<file path="src/rtl/uart_rx_ctrl.sv">
// UART receiver sequencer with a show-ahead byte FIFO, error counter and busy watchdog.
// Optional build macro UART_RX_CTRL_DROP_OLDEST_EN: overflow overwrites the oldest byte.
module uart_rx_ctrl #(
  parameter int unsigned DEPTH          = 4,
  parameter int unsigned TIMEOUT_CYCLES = 1200,
  parameter int unsigned CNT_W          = 16
) (
  input  logic                     clk,
  input  logic                     rst,
  input  logic                     start,
  input  logic                     stop,
  input  logic [7:0]               rx_data,
  input  logic                     rx_ready,
  input  logic                     rx_busy,
  input  logic                     rx_err,
  output logic                     rx_enable,
  output logic [7:0]               out_data,
  output logic                     out_valid,
  input  logic                     out_ready,
  output logic [$clog2(DEPTH):0]   count,
  output logic                     overrun,
  output logic [7:0]               err_count,
  output logic [1:0]               state
);

  localparam int unsigned AW = $clog2(DEPTH);

  typedef enum logic [1:0] {
    StIdle  = 2'd0,
    StArmed = 2'd1,
    StRecv  = 2'd2,
    StFlush = 2'd3
  } state_e;

  state_e            state_q, state_d;
  logic [CNT_W-1:0]  wdog_q, wdog_d;
  logic              timeout;
  logic              rx_enable_q;

  always_comb begin
    state_d = state_q;
    wdog_d  = wdog_q;
    timeout = 1'b0;
    unique case (state_q)
      StIdle: begin
        if (start) state_d = StArmed;
      end
      StArmed: begin
        if (rx_busy) begin
          state_d = StRecv;
          wdog_d  = '0;
        end
      end
      StRecv: begin
        wdog_d = wdog_q + CNT_W'(1);
        if (!rx_busy) begin
          state_d = StArmed;
        end else if (wdog_q == CNT_W'(TIMEOUT_CYCLES - 1)) begin
          state_d = StFlush;
          wdog_d  = '0;
          timeout = 1'b1;
        end
      end
      StFlush: begin
        state_d = StArmed;
      end
      default: state_d = StIdle;
    endcase
    // stop overrides everything, including a timeout landing on the same cycle
    if (stop) begin
      state_d = StIdle;
      wdog_d  = '0;
      timeout = 1'b0;
    end
  end

  always_ff @(posedge clk or posedge rst) begin
    if (rst) begin
      state_q     <= StIdle;
      wdog_q      <= '0;
      rx_enable_q <= 1'b0;
    end else begin
      state_q     <= state_d;
      wdog_q      <= wdog_d;
      rx_enable_q <= (state_d == StArmed) || (state_d == StRecv);
    end
  end

  assign rx_enable = rx_enable_q;
  assign state     = state_q;

  // Byte FIFO
  logic [7:0]    mem_q [DEPTH];
  logic [AW-1:0] wr_q, wr_d, rd_q, rd_d;
  logic [AW:0]   count_q, count_d;
  logic          rdy_q;
  logic          overrun_q, overrun_d;
  logic          push, pop, full, ovf, wr_en, rd_adv;

  assign push      = rx_ready & ~rdy_q;
  assign out_valid = (count_q != '0);
  assign pop       = out_valid & out_ready;
  assign full      = (count_q == (AW+1)'(DEPTH));
  assign out_data  = mem_q[rd_q];
  assign count     = count_q;
  assign overrun   = overrun_q;

  always_comb begin
    ovf    = push & full & ~pop;
    wr_en  = push & (~full | pop);
    rd_adv = pop;
`ifdef UART_RX_CTRL_DROP_OLDEST_EN
    // Full: tail equals head, so writing there and advancing both discards the oldest
    if (ovf) begin
      wr_en  = 1'b1;
      rd_adv = 1'b1;
    end
`endif
    wr_d    = wr_en ? wr_q + AW'(1) : wr_q;
    rd_d    = rd_adv ? rd_q + AW'(1) : rd_q;
    count_d = count_q;
    if (wr_en && !rd_adv)      count_d = count_q + (AW+1)'(1);
    else if (rd_adv && !wr_en) count_d = count_q - (AW+1)'(1);
    overrun_d = overrun_q;
    if (start) overrun_d = 1'b0;
    if (ovf)   overrun_d = 1'b1;
  end

  always_ff @(posedge clk or posedge rst) begin
    if (rst) begin
      for (int i = 0; i < DEPTH; i++) mem_q[i] <= '0;
    end else if (wr_en) begin
      mem_q[wr_q] <= rx_data;
    end
  end

  always_ff @(posedge clk or posedge rst) begin
    if (rst) begin
      wr_q      <= '0;
      rd_q      <= '0;
      count_q   <= '0;
      rdy_q     <= 1'b0;
      overrun_q <= 1'b0;
    end else begin
      wr_q      <= wr_d;
      rd_q      <= rd_d;
      count_q   <= count_d;
      rdy_q     <= rx_ready;
      overrun_q <= overrun_d;
    end
  end

  // Error counter: rx_err and timeout may both land in one cycle
  logic [8:0] err_sum;
  logic [7:0] err_q;

  assign err_sum   = {1'b0, err_q} + {8'd0, rx_err} + {8'd0, timeout};
  assign err_count = err_q;

  always_ff @(posedge clk or posedge rst) begin
    if (rst) begin
      err_q <= '0;
    end else begin
      err_q <= err_sum[8] ? 8'hFF : err_sum[7:0];
    end
  end

endmodule

</file>
<file path="config.mk">
export PLATFORM = asap7
export DESIGN_NAME = uart_rx_ctrl
export DESIGN_NICKNAME = d
export VERILOG_FILES = /design/src/rtl/uart_rx_ctrl.sv
export SDC_FILE = /design/constraint.sdc
export NUM_CORES = 1
export LEC_CHECK = 0
export ABC_AREA = 1
export BUFFER_PORTS_ARGS = -buffer_cell BUFx4_ASAP7_75t_R
export CAP_MARGIN = 20
export CORE_ASPECT_RATIO = 1.1
export CORE_MARGIN = 1.5
export CORE_UTILIZATION = 55
export CORNER = BC
export DETAILED_ROUTE_END_ITERATION = 12
export PLACE_DENSITY = 0.74
export REMOVE_ABC_BUFFERS = 1
export SETUP_SLACK_MARGIN = 5.0
export SLEW_MARGIN = 20
export SYNTH_ARGS = -nofsm -noshare
export SYNTH_HDL_FRONTEND = slang
export SYNTH_SLANG_ARGS = --single-unit
</file>
<file path="constraint.sdc">
# times in ps, capacitances in fF
create_clock -name clk -period 255 [get_ports clk]
set_input_delay 25.5 -clock clk [delete_from_list [all_inputs] [get_ports clk]]
set_output_delay 25.5 -clock clk [all_outputs]
set_load 5 [all_outputs]
</file>
### After elaboration in Yosys (flattened, before gate mapping)

Cells that the tools add are included.

| word-level totals | value |
|---|---|
| register bits | 68 |
| bits in latches | 0 |
| RAM bits | 0 |
| ROM bits | 0 |
| output and inout bits | 24 |
| memories | 0 |

| operators by class | value |
|---|---|
| add/sub/neg operators | 7 |
| multipliers | 0 |
| divide/modulo/power cells | 0 |
| order comparisons | 3 |
| equality and inequality tests | 8 |
| shifts and indexed selects | 0 |
| mux-type cells | 26 |
| bitwise operators | 11 |
| reductions and logical operators | 12 |

Operators by type and width:

| cell | count |
|---|---|
| $mux 16 | 4 |
| $bwmux 32 | 1 |
| $mux 8 | 4 |
| $pmux 16 s2 | 1 |
| $add 16x1->16 const B | 1 |
| $bmux 8 s2 | 1 |
| $demux 8 s2 | 1 |
| $eq 16x11->1 const B | 1 |
| $mux 2 | 5 |
| $add 8x1->9 | 1 |
| $add 9x1->9 | 1 |
| $pmux 2 s4 | 1 |
| $eq 2x2->1 const B | 3 |
| $ge 3x3->1 const B | 2 |
| $mux 1 | 6 |
| $mux 3 | 2 |
| $not 2->3 | 2 |
| $reduce_bool 3->1 | 2 |
| $and 1x1->1 | 5 |
| $add 2x1->2 const B | 2 |
| $eq 2x1->1 const B | 2 |
| $reduce_bool 2->1 | 2 |
| $add 3x1->3 const B | 1 |
| $eq 3x3->1 const B | 1 |
| other kinds (10) | 15 |

### Depth between registers and ports, before layout

Gate-level depths: netlist of the first run.

| logic depth | value |
|---|---|
| word-level depth | 8 |
| depth in mapped cells | 12 |

### Worst setup path before layout of the first run

No wires, ideal clock.

| timing | value |
|---|---|
| path kind | register to register |
| start point | register wdog_q[0] |
| end point | register err_q[6] (netlist: err_count[6]) |
| library setup time | 14.8 ps |
| arrival time | 222.8 ps |
| required time | 240.2 ps |
| slack | 17.4 ps |
| cell stages (with the launch flop) | 13 |
| path buffers | 0 |
| period minus slack after synthesis | 237.6 ps |
| cells stage by stage | DFFASRHQNx1 -> NOR2x2 -> NAND2x2 -> INVx3 -> NAND2x2 -> NOR2x2 -> NAND3x1 -> FAx1 -> NAND2x1 -> OR4x1 -> NOR2x1 -> NOR2x1 -> AO21x1 |

| on the way | value |
|---|---|
| word-level cells in the longest chain between the ends | 7 |

Ends and longest elaborated chain:

| what | line | RTL |
|---|---|---|
| start, declared | 36 | `logic [CNT_W-1:0] wdog_q, wdog_d;` |
| start signal, assigned | 84 | `wdog_q <= wdog_d;` |
| $eq 16x11->1 | 58 | `end else if (wdog_q == CNT_W'(TIMEOUT_CYCLES - 1)) begin` |
| $mux 1 | 58 |  |
| $mux 1 | 56 | `if (!rx_busy) begin` |
| $mux 1 | 44 | `unique case (state_q)` |
| $mux 1 | 70 | `if (stop) begin` |
| $add 9x1->9 | 157 | `assign err_sum = {1'b0, err_q} + {8'd0, rx_err} + {8'd0, timeout};` |
| $mux 8 | 164 | `err_q <= err_sum[8] ? 8'hFF : err_sum[7:0];` |
| end signal, assigned | 164 |  |
| end, declared | 155 | `logic [7:0] err_q;` |

Every way passes these cells.
A chain may end at the register's enable or synchronous reset.

### Worst setup path after layout of the first run

| timing | value |
|---|---|
| start point | register wdog_q[3] |
| end point | register err_q[3] (netlist: err_count[3]) |

Same word-level chain as after synthesis.

==> metrics, run 1 <==
M4 WL 74 µm; drt pass-1 iters 2; CP Capture Type flip-flop; Placed Area 62.97 µm²; DR vias/cell 6.057; die width around 12 µm; vias in the first global route between 3000 and 4000; first-pass GRT wire length 1.527 mm; Via Count around 3500; detailed placement HPWL approximately 650 µm; P per Cell Area just under 30000 mW/mm²; Clock Skew between 3 and 4 ps; CTS max path bufs 2; Max Clock Freq ~4.2 GHz; CORE AREA between 90 and 100 µm²; # DRC 0; crit path max fanout 4; crit start category flip-flop; DR WL/cell about 1.5 µm; Die Ht around 13 µm; Distinct cells, synth 32; placed cell count 550; Synth Area per Inst 0.1472 µm²; Root Driver BUFx2; top cell type's share of synthesized area 47.85%; worst-margin pin slew ~120 ps; Mapped Area between 50 and 60 µm²; Synth area leader DFFASRHQNx1; Final nets between 500 and 600; RSZ-0062 raised after global routing no; post-route cell area between 60 and 70 µm²; GPL Wtd Cong between 0.5 and 0.6; clk slew on worst S/H paths approximately 24 ps; GR Util M2 between 10% and 20%; # setup viols final 0; I/O Pins 40; total global routing overflow 0; drt first-iter violations between 80 and 90; H-tree depth 3; diodes inserted 0; Pins Over Slew Limit 0; GRT M4 Usage roughly 2.3%; final worst path period need roughly 240 ps; Final Cycle Share about 93%; Post-DRT Antenna Nets 0; Hold Crit Class in -> reg; crit path DAT about 270 ps; Worst EP required between 200 and 300 ps; M3 Routed Length 465 µm; dominant cells by area after synthesis DFFASRHQNx1 (48%), NAND2x1 (9.3%), AO21x1 (7.1%); Max-Slew Margin vs Limit between 60% and 70%; row cnt 38; largest net degree at the start of global routing 37; Tot GR Track Use roughly 7.0%; area grow syn2layout 22.52%; DIE AREA 166.4 µm²; PortBufs 39; Hold Vio Cnt, Final 0; share of layout cells above drive strength 1 about a third; Worst-Skew Late Latency between 40 and 50 ps; clock sinks 68; GRT busiest layer M2; Leak roughly 34 nW; Tot Pwr 0.001966 W; Mapped Cells ~370; crit path kind reg -> reg; CTS Buf Count 9; outcome complete, no violations; CTS tree done; sequential area share after synthesis between 40% and 50%; Seq cells post-synth 68; yosys warns 1; Initial Util 55.88%; M2 wire length ~330 µm; Routed WL around 900 µm; setup TNS 0 ps; Non-Filler Instances 583; peak supply drop 11.10 mV; max_cap viols 0; M3 usage around 14%
-- sequential cells by signal (all words and copies together) (netlist names) --
register	cells
wdog_q	16
count	3
state	2
err_count	8
rdy_q	1
rd_q	2
overrun	1
mem_q	32
wr_q	2
rx_enable	1
-- final timing paths --
kind	cells past startpoint	slack (ps)	from	to
max in group asynchronous	3	178	rst	mem_q[30]
max	11	17	wdog_q[3]	err_count[3]
min	3	5	rx_ready	rdy_q
max reg2reg	11	17	wdog_q[3]	err_count[3]
min in group asynchronous	2	7	rst	err_count[0]
min reg2reg	2	47	overrun	overrun
-- Yosys cell counts --
| cell | number |
|---|---|
| NAND2x1 | 57 |
| BUFx12f | 1 |
| BUFx6f | 1 |
| XNOR2x2 | 1 |
| FAx1 | 2 |
| INVx1 | 42 |
| OR2x2 | 4 |
| OA21x2 | 34 |
| INVx3 | 2 |
| AND4x1 | 1 |
| OR3x1 | 2 |
| NOR3x1 | 2 |
| NAND2x2 | 10 |
| TIEHIx1 | 1 |
| BUFx3 | 2 |
| XOR2x2 | 15 |
| INVx2 | 4 |
| AOI21x1 | 5 |
| AO32x1 | 1 |
| BUFx2 | 3 |
| AND2x2 | 6 |
| OAI22x1 | 1 |
| BUFx4f | 1 |
| OR4x1 | 2 |
| NAND3x1 | 4 |
| AND3x1 | 7 |
| AND2x4 | 1 |
| AO21x1 | 44 |
| NOR2x1 | 27 |
| OAI21x1 | 10 |
| DFFASRHQNx1 | 68 |
| NOR2x2 | 5 |
-- critical path, cell delays in order (launching register included) --
cell         delay [ps]
DFFASRHQNx1          53
NOR2x1               17
NAND2x2              10
INVx3                 7
NAND2x2               7
NOR2x2               11
NAND3x1              11
FAx1                 23
NAND2x1              12
OR4x1                36
OR2x2                26
NAND2x1              10
-- logic make-up (layout without fill, tap and decap cells) --
kind of cell / count (synthesis) / count (layout) / synth area share (%)
XOR/XNOR: 16 / 16 / 4.763
buffers and inverters: 56 / 130 / 5.819
adder cells (fa/ha/maj): 2 / 2 / 0.7578
other: 1 / 68 / 0.08119
AO/OA/AOI/OAI: 95 / 95 / 17.32
flip-flops: 68 / 68 / 47.85
AND/OR/NAND/NOR: 128 / 128 / 23.41
-- per-layer routing --
layer	vias to the layer above	part of all wire, %
M6	0	0
M3	157	52
M5	0	3.1
M4	35	8.2
M2	1975	37
M7	-	0
M1	1364	-
-- final cells by class --
class	instances	area, µm²
tie cells	68	2.974
well taps	76	2.216
clock inverters	2	0.1604
repair buffers	66	6.167
clock buffers	14	1.545
fillers	538	30.40
flip-flops and latches	68	25.78
inverters	48	2.245
multi-input cells	241	24.92
-- cell usage in the layout (no fill, tap or decap), types with 7 or more instances in the layout --
cell          n
TIEHIx1      68
AND3x1        7
NAND2x1      57
BUFx2        22
AO21x1       44
OA21x2       34
XOR2x2       15
DFFASRHQNx1  68
NAND2x2      10
OAI21x1      10
BUFx4        39
BUFx3        15
NOR2x1       27
INVx1        40
-- report_power, final --
group	total [W]	switching [W]	internal, W	leakage [nW]
Clock	0.000286	0.000142	0.000144	1.31
Combinational	0.00100	0.000496	0.000504	24.5
Sequential	0.000680	0.000110	0.000570	7.88
-- metrics by stage --
stage	worst slack, ps	hold slack (ps)	utilization (%)
2_1_floorplan	17.40	15.53	-
3_3_place_gp	17.70	32.33	65.32
3_5_place_dp	13.63	32.35	65.32
4_1_cts	8.930	0.001651	67.92
5_1_grt	8.178	2.358	68.47
6_report	16.94	5.306	68.47
-- repair_timing --
item                       CTS  global route
setup buffers                0             5
hold endpoints to repair    31             2
gates resized for setup      0             1
hold buffers                11             1
setup endpoints to repair    0             3
Power figures use the tool's default switching activity.
==> inputs of run 2 (changes only) <==
- ABC_AREA: 1 -> unset
- CORE_MARGIN: 1.5 -> unset
==> metrics, run 2 <==
outcome complete, but fails checks; failing checks setup timing; CTS Buf Count 9 (unchanged); PortBufs 39 (unchanged); first-pass GRT wire length 1.618 mm (+6.0%); DIE AREA 142.8 µm² (-14%); crit path DAT 309 ps (+37 ps); CORE AREA 96.96 µm² (+0.57%); DR WL/cell 1.574 µm (+1.7%); P per Cell Area 28510 mW/mm² (-4.3%); Hold Vio Cnt, Final 0 (unchanged); peak supply drop 13.07 mV (+18%); Distinct cells, synth 34 (+6.3%); Bufs and invs on worst path 1 (unchanged); top cell type's share of synthesized area 47.35% (-0.50 points); dominant cells by area after synthesis DFFASRHQNx1 (47%), NAND2x1 (8.2%), OA21x2 (6.6%); Clock Skew 3.553 ps (+0.08819 ps); Leak 37.15 nW (+10%); final worst path period need 275.1 ps (+37.02 ps); share of layout cells above drive strength 1 36.29% (+3.6 points); RSZ-0062 raised after global routing yes; Post-synth top cells DFFASRHQNx1 (68), NAND2x1 (51), INVx1 (46); crit path cell chain OR4x1 -> NOR2x1 -> AND4x1 -> AND4x1 -> NAND2x1 -> FAx1 -> INVx1 -> OR4x1 -> OR2x2 -> OR3x1 -> NAND2x1; most common cell in the netlist DFFASRHQNx1; crit start category flip-flop; M4 WL 73 µm (-1.4%); CTS max path bufs 2 (unchanged); top_reg_cell synth DFFASRHQNx1; Final nets 542 (+4.2%); Setup WS pre-CTS -18.35 ps (-31.97 ps); # setup viols final 8 (+8); Biggest register mem_q; Final Cycle Share 107.9% (+15 points); drt pass-1 iters 4 (+2); Seq cells post-synth 68 (unchanged); Non-Filler Instances 605 (+3.8%); Synth area leader DFFASRHQNx1; vias in the first global route 3596 (+6.9%); Pins Over Slew Limit 0 (unchanged); GPL Wtd Cong 0.5398 (-1.9%); H-tree depth 3 (unchanged); CP max stage cell DFFASRHQNx1; Routed WL 952 µm (+5.5%); max_cap viols 0 (unchanged); detailed placement HPWL 689.2 µm (+6.5%); critical path depth 11 (unchanged); diodes inserted 0 (unchanged); critical path startpoint wdog_q[2]; Root Driver BUFx2; clock sinks 68 (unchanged); Hold Crit Class in -> reg; slowest stage delay, CP 46 ps (-7 ps); Crit Reg-Reg Startpoint wdog_q[2]; Worst EP required 289 ps (about the same); setup slack after layout -20.08 ps (-37.02 ps); clk slew on worst S/H paths 26 ps (+2 ps); drt first-iter violations 101 (+25%); crit path max fanout 5 (+1); yosys warns 1 (unchanged); largest net degree at the start of global routing 33 (-11%); delay-heaviest family, CP simple AND/OR/NAND/NOR gates; Post-DRT Antenna Nets 0 (unchanged); Worst-Skew Late Latency 47 ps (about the same); Max Clock Freq 3.635 GHz (-13%); Sequential cell area 25.78 µm² (unchanged); max reg flops 32 (unchanged); multi-input logic area 24.99 µm² (+0.29%); Async S/R FF share, synth 100.0% (unchanged); Hold Path Origin rx_ready; Synth Area per Inst 0.1436 µm² (-2.4%); Max-Slew Margin vs Limit 66.51% (+2.6 points); Die Ht 12.44 µm (-7.1%); Mapped Area 54.44 µm² (+1.1%); placed cell count 571 (+3.8%); M2 wire length 348 µm (+4.2%); Layout fillers 524 (-2.6%); I/O Pins 40 (unchanged); commonest non-fill, non-tap cells in the layout DFFASRHQNx1 (68), TIEHIx1 (68), NAND2x1 (51); M3 Routed Length 489 µm (+5.2%); hold path cells 3 (unchanged); # DRC 0 (unchanged); Initial Util 56.15% (+0.27 points); Mapped Cells 379 (+3.6%); crit path kind reg -> reg; CTS tree done; worst-margin pin slew 107.2 ps (-8.367 ps); R2R cell count 11 (unchanged); DR vias/cell 6.364 (+5.1%); total global routing overflow 0 (unchanged); die width 11.49 µm (-7.6%); CP Capture Type flip-flop; sequential area share after synthesis 47.35% (-0.50 points); Via Count 3850 (+9.0%); Tot GR Track Use 8.666% (+1.6 points); area grow syn2layout 24.80%; row cnt 38 (unchanged)
-- run 2: changes by cell type after synthesis, moves of 5 or more --
cell	previous run	this run
XNOR2x2	1	6
OAI21x1	10	16
OR3x1	2	12
BUFx2	3	13
OR4x1	2	9
AO21x1	44	21
OA211x2	0	14
NAND2x2	10	0
OR2x2	4	15
NAND2x1	57	51
AND3x1	7	12
NOR2x2	5	0
XOR2x2	15	0
NOR2x1	27	11
-- run 2: worst paths after layout --
path / to / slack [ps]
min reg2reg: err_count[7] / 41
max in group asynchronous: mem_q[29] / 174
min: rdy_q / 6
max: err_count[7] / -20
min in group asynchronous: mem_q[2] / 8
max reg2reg: err_count[7] / -20
-- run 2: area by class of cell --
cell class              instances  area share (%)
multi-input cells             244           36.78
clock inverters                 3          0.4077
inverters                      46           3.004
flip-flops and latches         68           37.94
repair buffers                 87           11.89
well taps                      76           3.262
tie cells                      68           4.378
clock buffers                  13           2.339
-- run 2: cell families after synthesis --
kind of cell / after synthesis / synth area share (%)
XOR/XNOR: 6 / 1.768
AND/OR/NAND/NOR: 133 / 22.82
AO/OA/AOI/OAI: 103 / 20.46
buffers and inverters: 66 / 6.776
flip-flops: 68 / 47.35
adder cells (fa/ha/maj): 2 / 0.7499
other: 1 / 0.08034
-- run 2: timing repair --
item,CTS,global route
endpoints found under the hold margin,40,0
endpoints found under the setup margin,8,8
gates resized for setup,2,0
pin swaps,8,1
hold buffers,15,0
setup buffers,3,0
cloned,0,0
-- run 2: per-stage QoR --
| stage | area [µm²] | util (%) | total power, W | setup TNS [ps] | hold WS, ps |
|---|---|---|---|---|---|
| floorplan | 55.70 | - | 0.001391 | -269.3 | 15.53 |
| global placement | 64.59 | 66.62 | 0.001610 | -95.82 | 33.14 |
| detailed placement | 64.59 | 66.62 | 0.001621 | -113.5 | 33.17 |
| CTS | 67.94 | 70.08 | 0.001945 | -108.3 | 3.837 |
| global route | 67.94 | 70.08 | 0.002004 | -153.0 | 2.272 |
| finish | 67.94 | 70.08 | 0.001937 | -107.2 | 6.122 |
-- run 2: worst min-delay path, stage by stage --
cell	delay (ps)
BUFx2	10
BUFx4	18
BUFx2	13
-- run 2: layer usage --
metal | share of wire (%) | vias up | track usage [%]
M7 | 0 | - | 0
M1 | - | 1487 | -
M5 | 4.2 | 0 | 3.853
M2 | 37 | 2128 | 19.09
M4 | 7.7 | 39 | 1.857
M3 | 51 | 196 | 17.80
M6 | 0 | 0 | 0
-- run 2: where the power goes --
part | internal, W | switching, W | leakage [nW]
Clock | 0.000162 | 0.000155 | 1.52
Combinational | 0.000500 | 0.000448 | 27.7
Sequential | 0.000551 | 0.000121 | 7.95
Total | 0.00121 | 0.000724 | 37.2
==> inputs of run 3 (changes only) <==
- PLACE_DENSITY: 0.74 -> unset
- PLACE_DENSITY_LB_ADDON: unset -> 0.15
==> metrics, run 3 (synthesized netlist as in run 2, its figures left out) <==
Worst-Skew Late Latency 46 ps (about the same); detailed placement HPWL 690.1 µm (+0.13%); CTS max path bufs 2 (unchanged); area grow syn2layout 24.88% (about the same); # setup viols final 8 (unchanged); largest net degree at the start of global routing 33 (unchanged); max reg flops 32 (unchanged); Initial Util 56.15% (unchanged); Non-Filler Instances 606 (+0.17%); share of layout cells above drive strength 1 36.42% (+0.12 points); DR WL/cell 1.583 µm (+0.57%); CP Capture Type flip-flop; PortBufs 39 (unchanged); # DRC 0 (unchanged); Tot GR Track Use 8.661% (about the same); Routed WL 959 µm (+0.74%); final worst path period need 276.8 ps (+1.716 ps); crit path cell chain OR4x1 -> NOR2x1 -> AND4x1 -> AND4x1 -> NAND2x1 -> FAx1 -> INVx1 -> OR4x1 -> OR2x6 -> OR3x1 -> NAND2x1; Hold Crit Class in -> async; crit path DAT 309 ps (about the same); placed cell count 572 (+0.18%); setup slack after layout -21.80 ps (-1.716 ps); failing checks setup timing; peak supply drop 11.94 mV (-8.7%); Pins Over Slew Limit 0 (unchanged); RSZ-0062 raised after global routing yes; diodes inserted 0 (unchanged); H-tree depth 3 (unchanged); row cnt 38 (unchanged); die width 11.49 µm (unchanged); Biggest register mem_q; Worst EP required 287 ps (-2 ps); drt pass-1 iters 4 (unchanged); worst-margin pin slew 107.1 ps (-0.09747 ps); crit path kind reg -> reg; crit path max fanout 5 (unchanged); max_cap viols 0 (unchanged); CP max stage cell DFFASRHQNx1; Hold Vio Cnt, Final 0 (unchanged); first-pass GRT wire length 1.621 mm (+0.19%); Clock Skew 3.611 ps (+0.05827 ps); CTS tree done; Root Driver BUFx2; CORE AREA 96.96 µm² (unchanged); vias in the first global route 3668 (+2.0%); Leak 37.40 nW (+0.68%); Layout Utilization 70.12% (about the same); P per Cell Area 28230 mW/mm² (-0.98%); Final nets 544 (+0.37%); CTS Buf Count 9 (unchanged); Via Count 3846 (-0.10%); I/O Pins 40 (unchanged); commonest non-fill, non-tap cells in the layout DFFASRHQNx1 (68), TIEHIx1 (68), NAND2x1 (51); total global routing overflow 0 (unchanged); DR vias/cell 6.347 (-0.27%); Bufs and invs on worst path 1 (unchanged); crit start category flip-flop; clock sinks 68 (unchanged); slowest stage delay, CP 46 ps (about the same); Max Clock Freq 3.613 GHz (-0.62%); drt first-iter violations 91 (-9.9%); Final Cycle Share 108.5% (+0.67 points); Setup WS pre-CTS -22.55 ps (-4.203 ps); Sequential cell area 25.78 µm² (unchanged); Layout fillers 507 (-3.2%); DIE AREA 142.8 µm² (unchanged); Max-Slew Margin vs Limit 66.54% (about the same); outcome complete, but fails checks; Post-DRT Antenna Nets 0 (unchanged); GPL Wtd Cong 0.5251 (-2.7%); Die Ht 12.44 µm (unchanged); multi-input logic area 25.08 µm² (+0.35%); clk slew on worst S/H paths 25 ps (-2 ps); delay-heaviest family, CP simple AND/OR/NAND/NOR gates
[run 3: layout make-up]
cell class | instances | share of cell area, %
tap | 76 | 3.260
tie | 68 | 4.375
clock inverter | 2 | 0.2359
inverter | 46 | 3.002
timing repair buffer | 89 | 12.07
sequential | 68 | 37.92
multi-input combinational | 244 | 36.89
clock buffer | 13 | 2.252
[run 3: stage by stage]
stage / area, µm² / total power [W] / hold WS [ps] / TNS (ps)
floorplan: 55.70 / 0.001391 / 15.53 / -269.3
global placement: 64.62 / 0.001609 / 33.11 / -93.64
detailed placement: 64.62 / 0.001623 / 33.22 / -144.3
CTS: 67.72 / 0.001921 / 2.846 / -154.1
global route: 67.99 / 0.001982 / 2.095 / -190.7
finish: 67.99 / 0.001919 / 2.206 / -134.2
[run 3: routing by layer]
| metal | GRT usage [%] | wire [µm] | part of all wire, % | vias to the layer above |
|---|---|---|---|---|
| M6 | 0 | 0 | 0 | 0 |
| M1 | - | - | - | 1490 |
| M7 | 0 | 0 | 0 | - |
| M5 | 3.082 | 32 | 3.3 | 0 |
| M4 | 2.190 | 70 | 7.3 | 38 |
| M3 | 18.89 | 516 | 54 | 175 |
| M2 | 18.12 | 340 | 35 | 2143 |
[run 3: power breakdown]
part	internal, W	switching (W)
clock	0.000148	0.000143
sequential	0.000551	0.000121
combinational	0.000504	0.000453
[run 3: worst reg2reg max path, stage delays in order, from the launching register on]
cell and delay, ps:
DFFASRHQNx1 46, OR4x1 33, NOR2x1 11, AND4x1 23, AND4x1 22, NAND2x1 10, FAx1 22, INVx1 13
OR4x1 29, OR2x6 24, OR3x1 22, NAND2x1 8
[run 3: repair_timing]
| item | 4_1_cts | 5_1_grt |
|---|---|---|
| endpoints found under the hold margin | 36 | 0 |
| pin swaps | 8 | 5 |
| resized for setup | 2 | 1 |
| hold buffers | 14 | 0 |
| setup buffers | 3 | 2 |
| cloned | 0 | 0 |
| endpoints found under the setup margin | 8 | 8 |
[run 3: final timing paths]
check	from	to	slack [ps]	cells past startpoint
worst max-delay path	wdog_q[2]	err_count[7]	-22	11
worst min-delay path	rst	mem_q[10]	2	2
worst max register to register	wdog_q[2]	err_count[7]	-22	11
worst min register to register	err_count[7]	err_count[7]	40	1
max in group asynchronous	rst	overrun	183	3
min in group clk	rx_ready	rdy_q	7	3
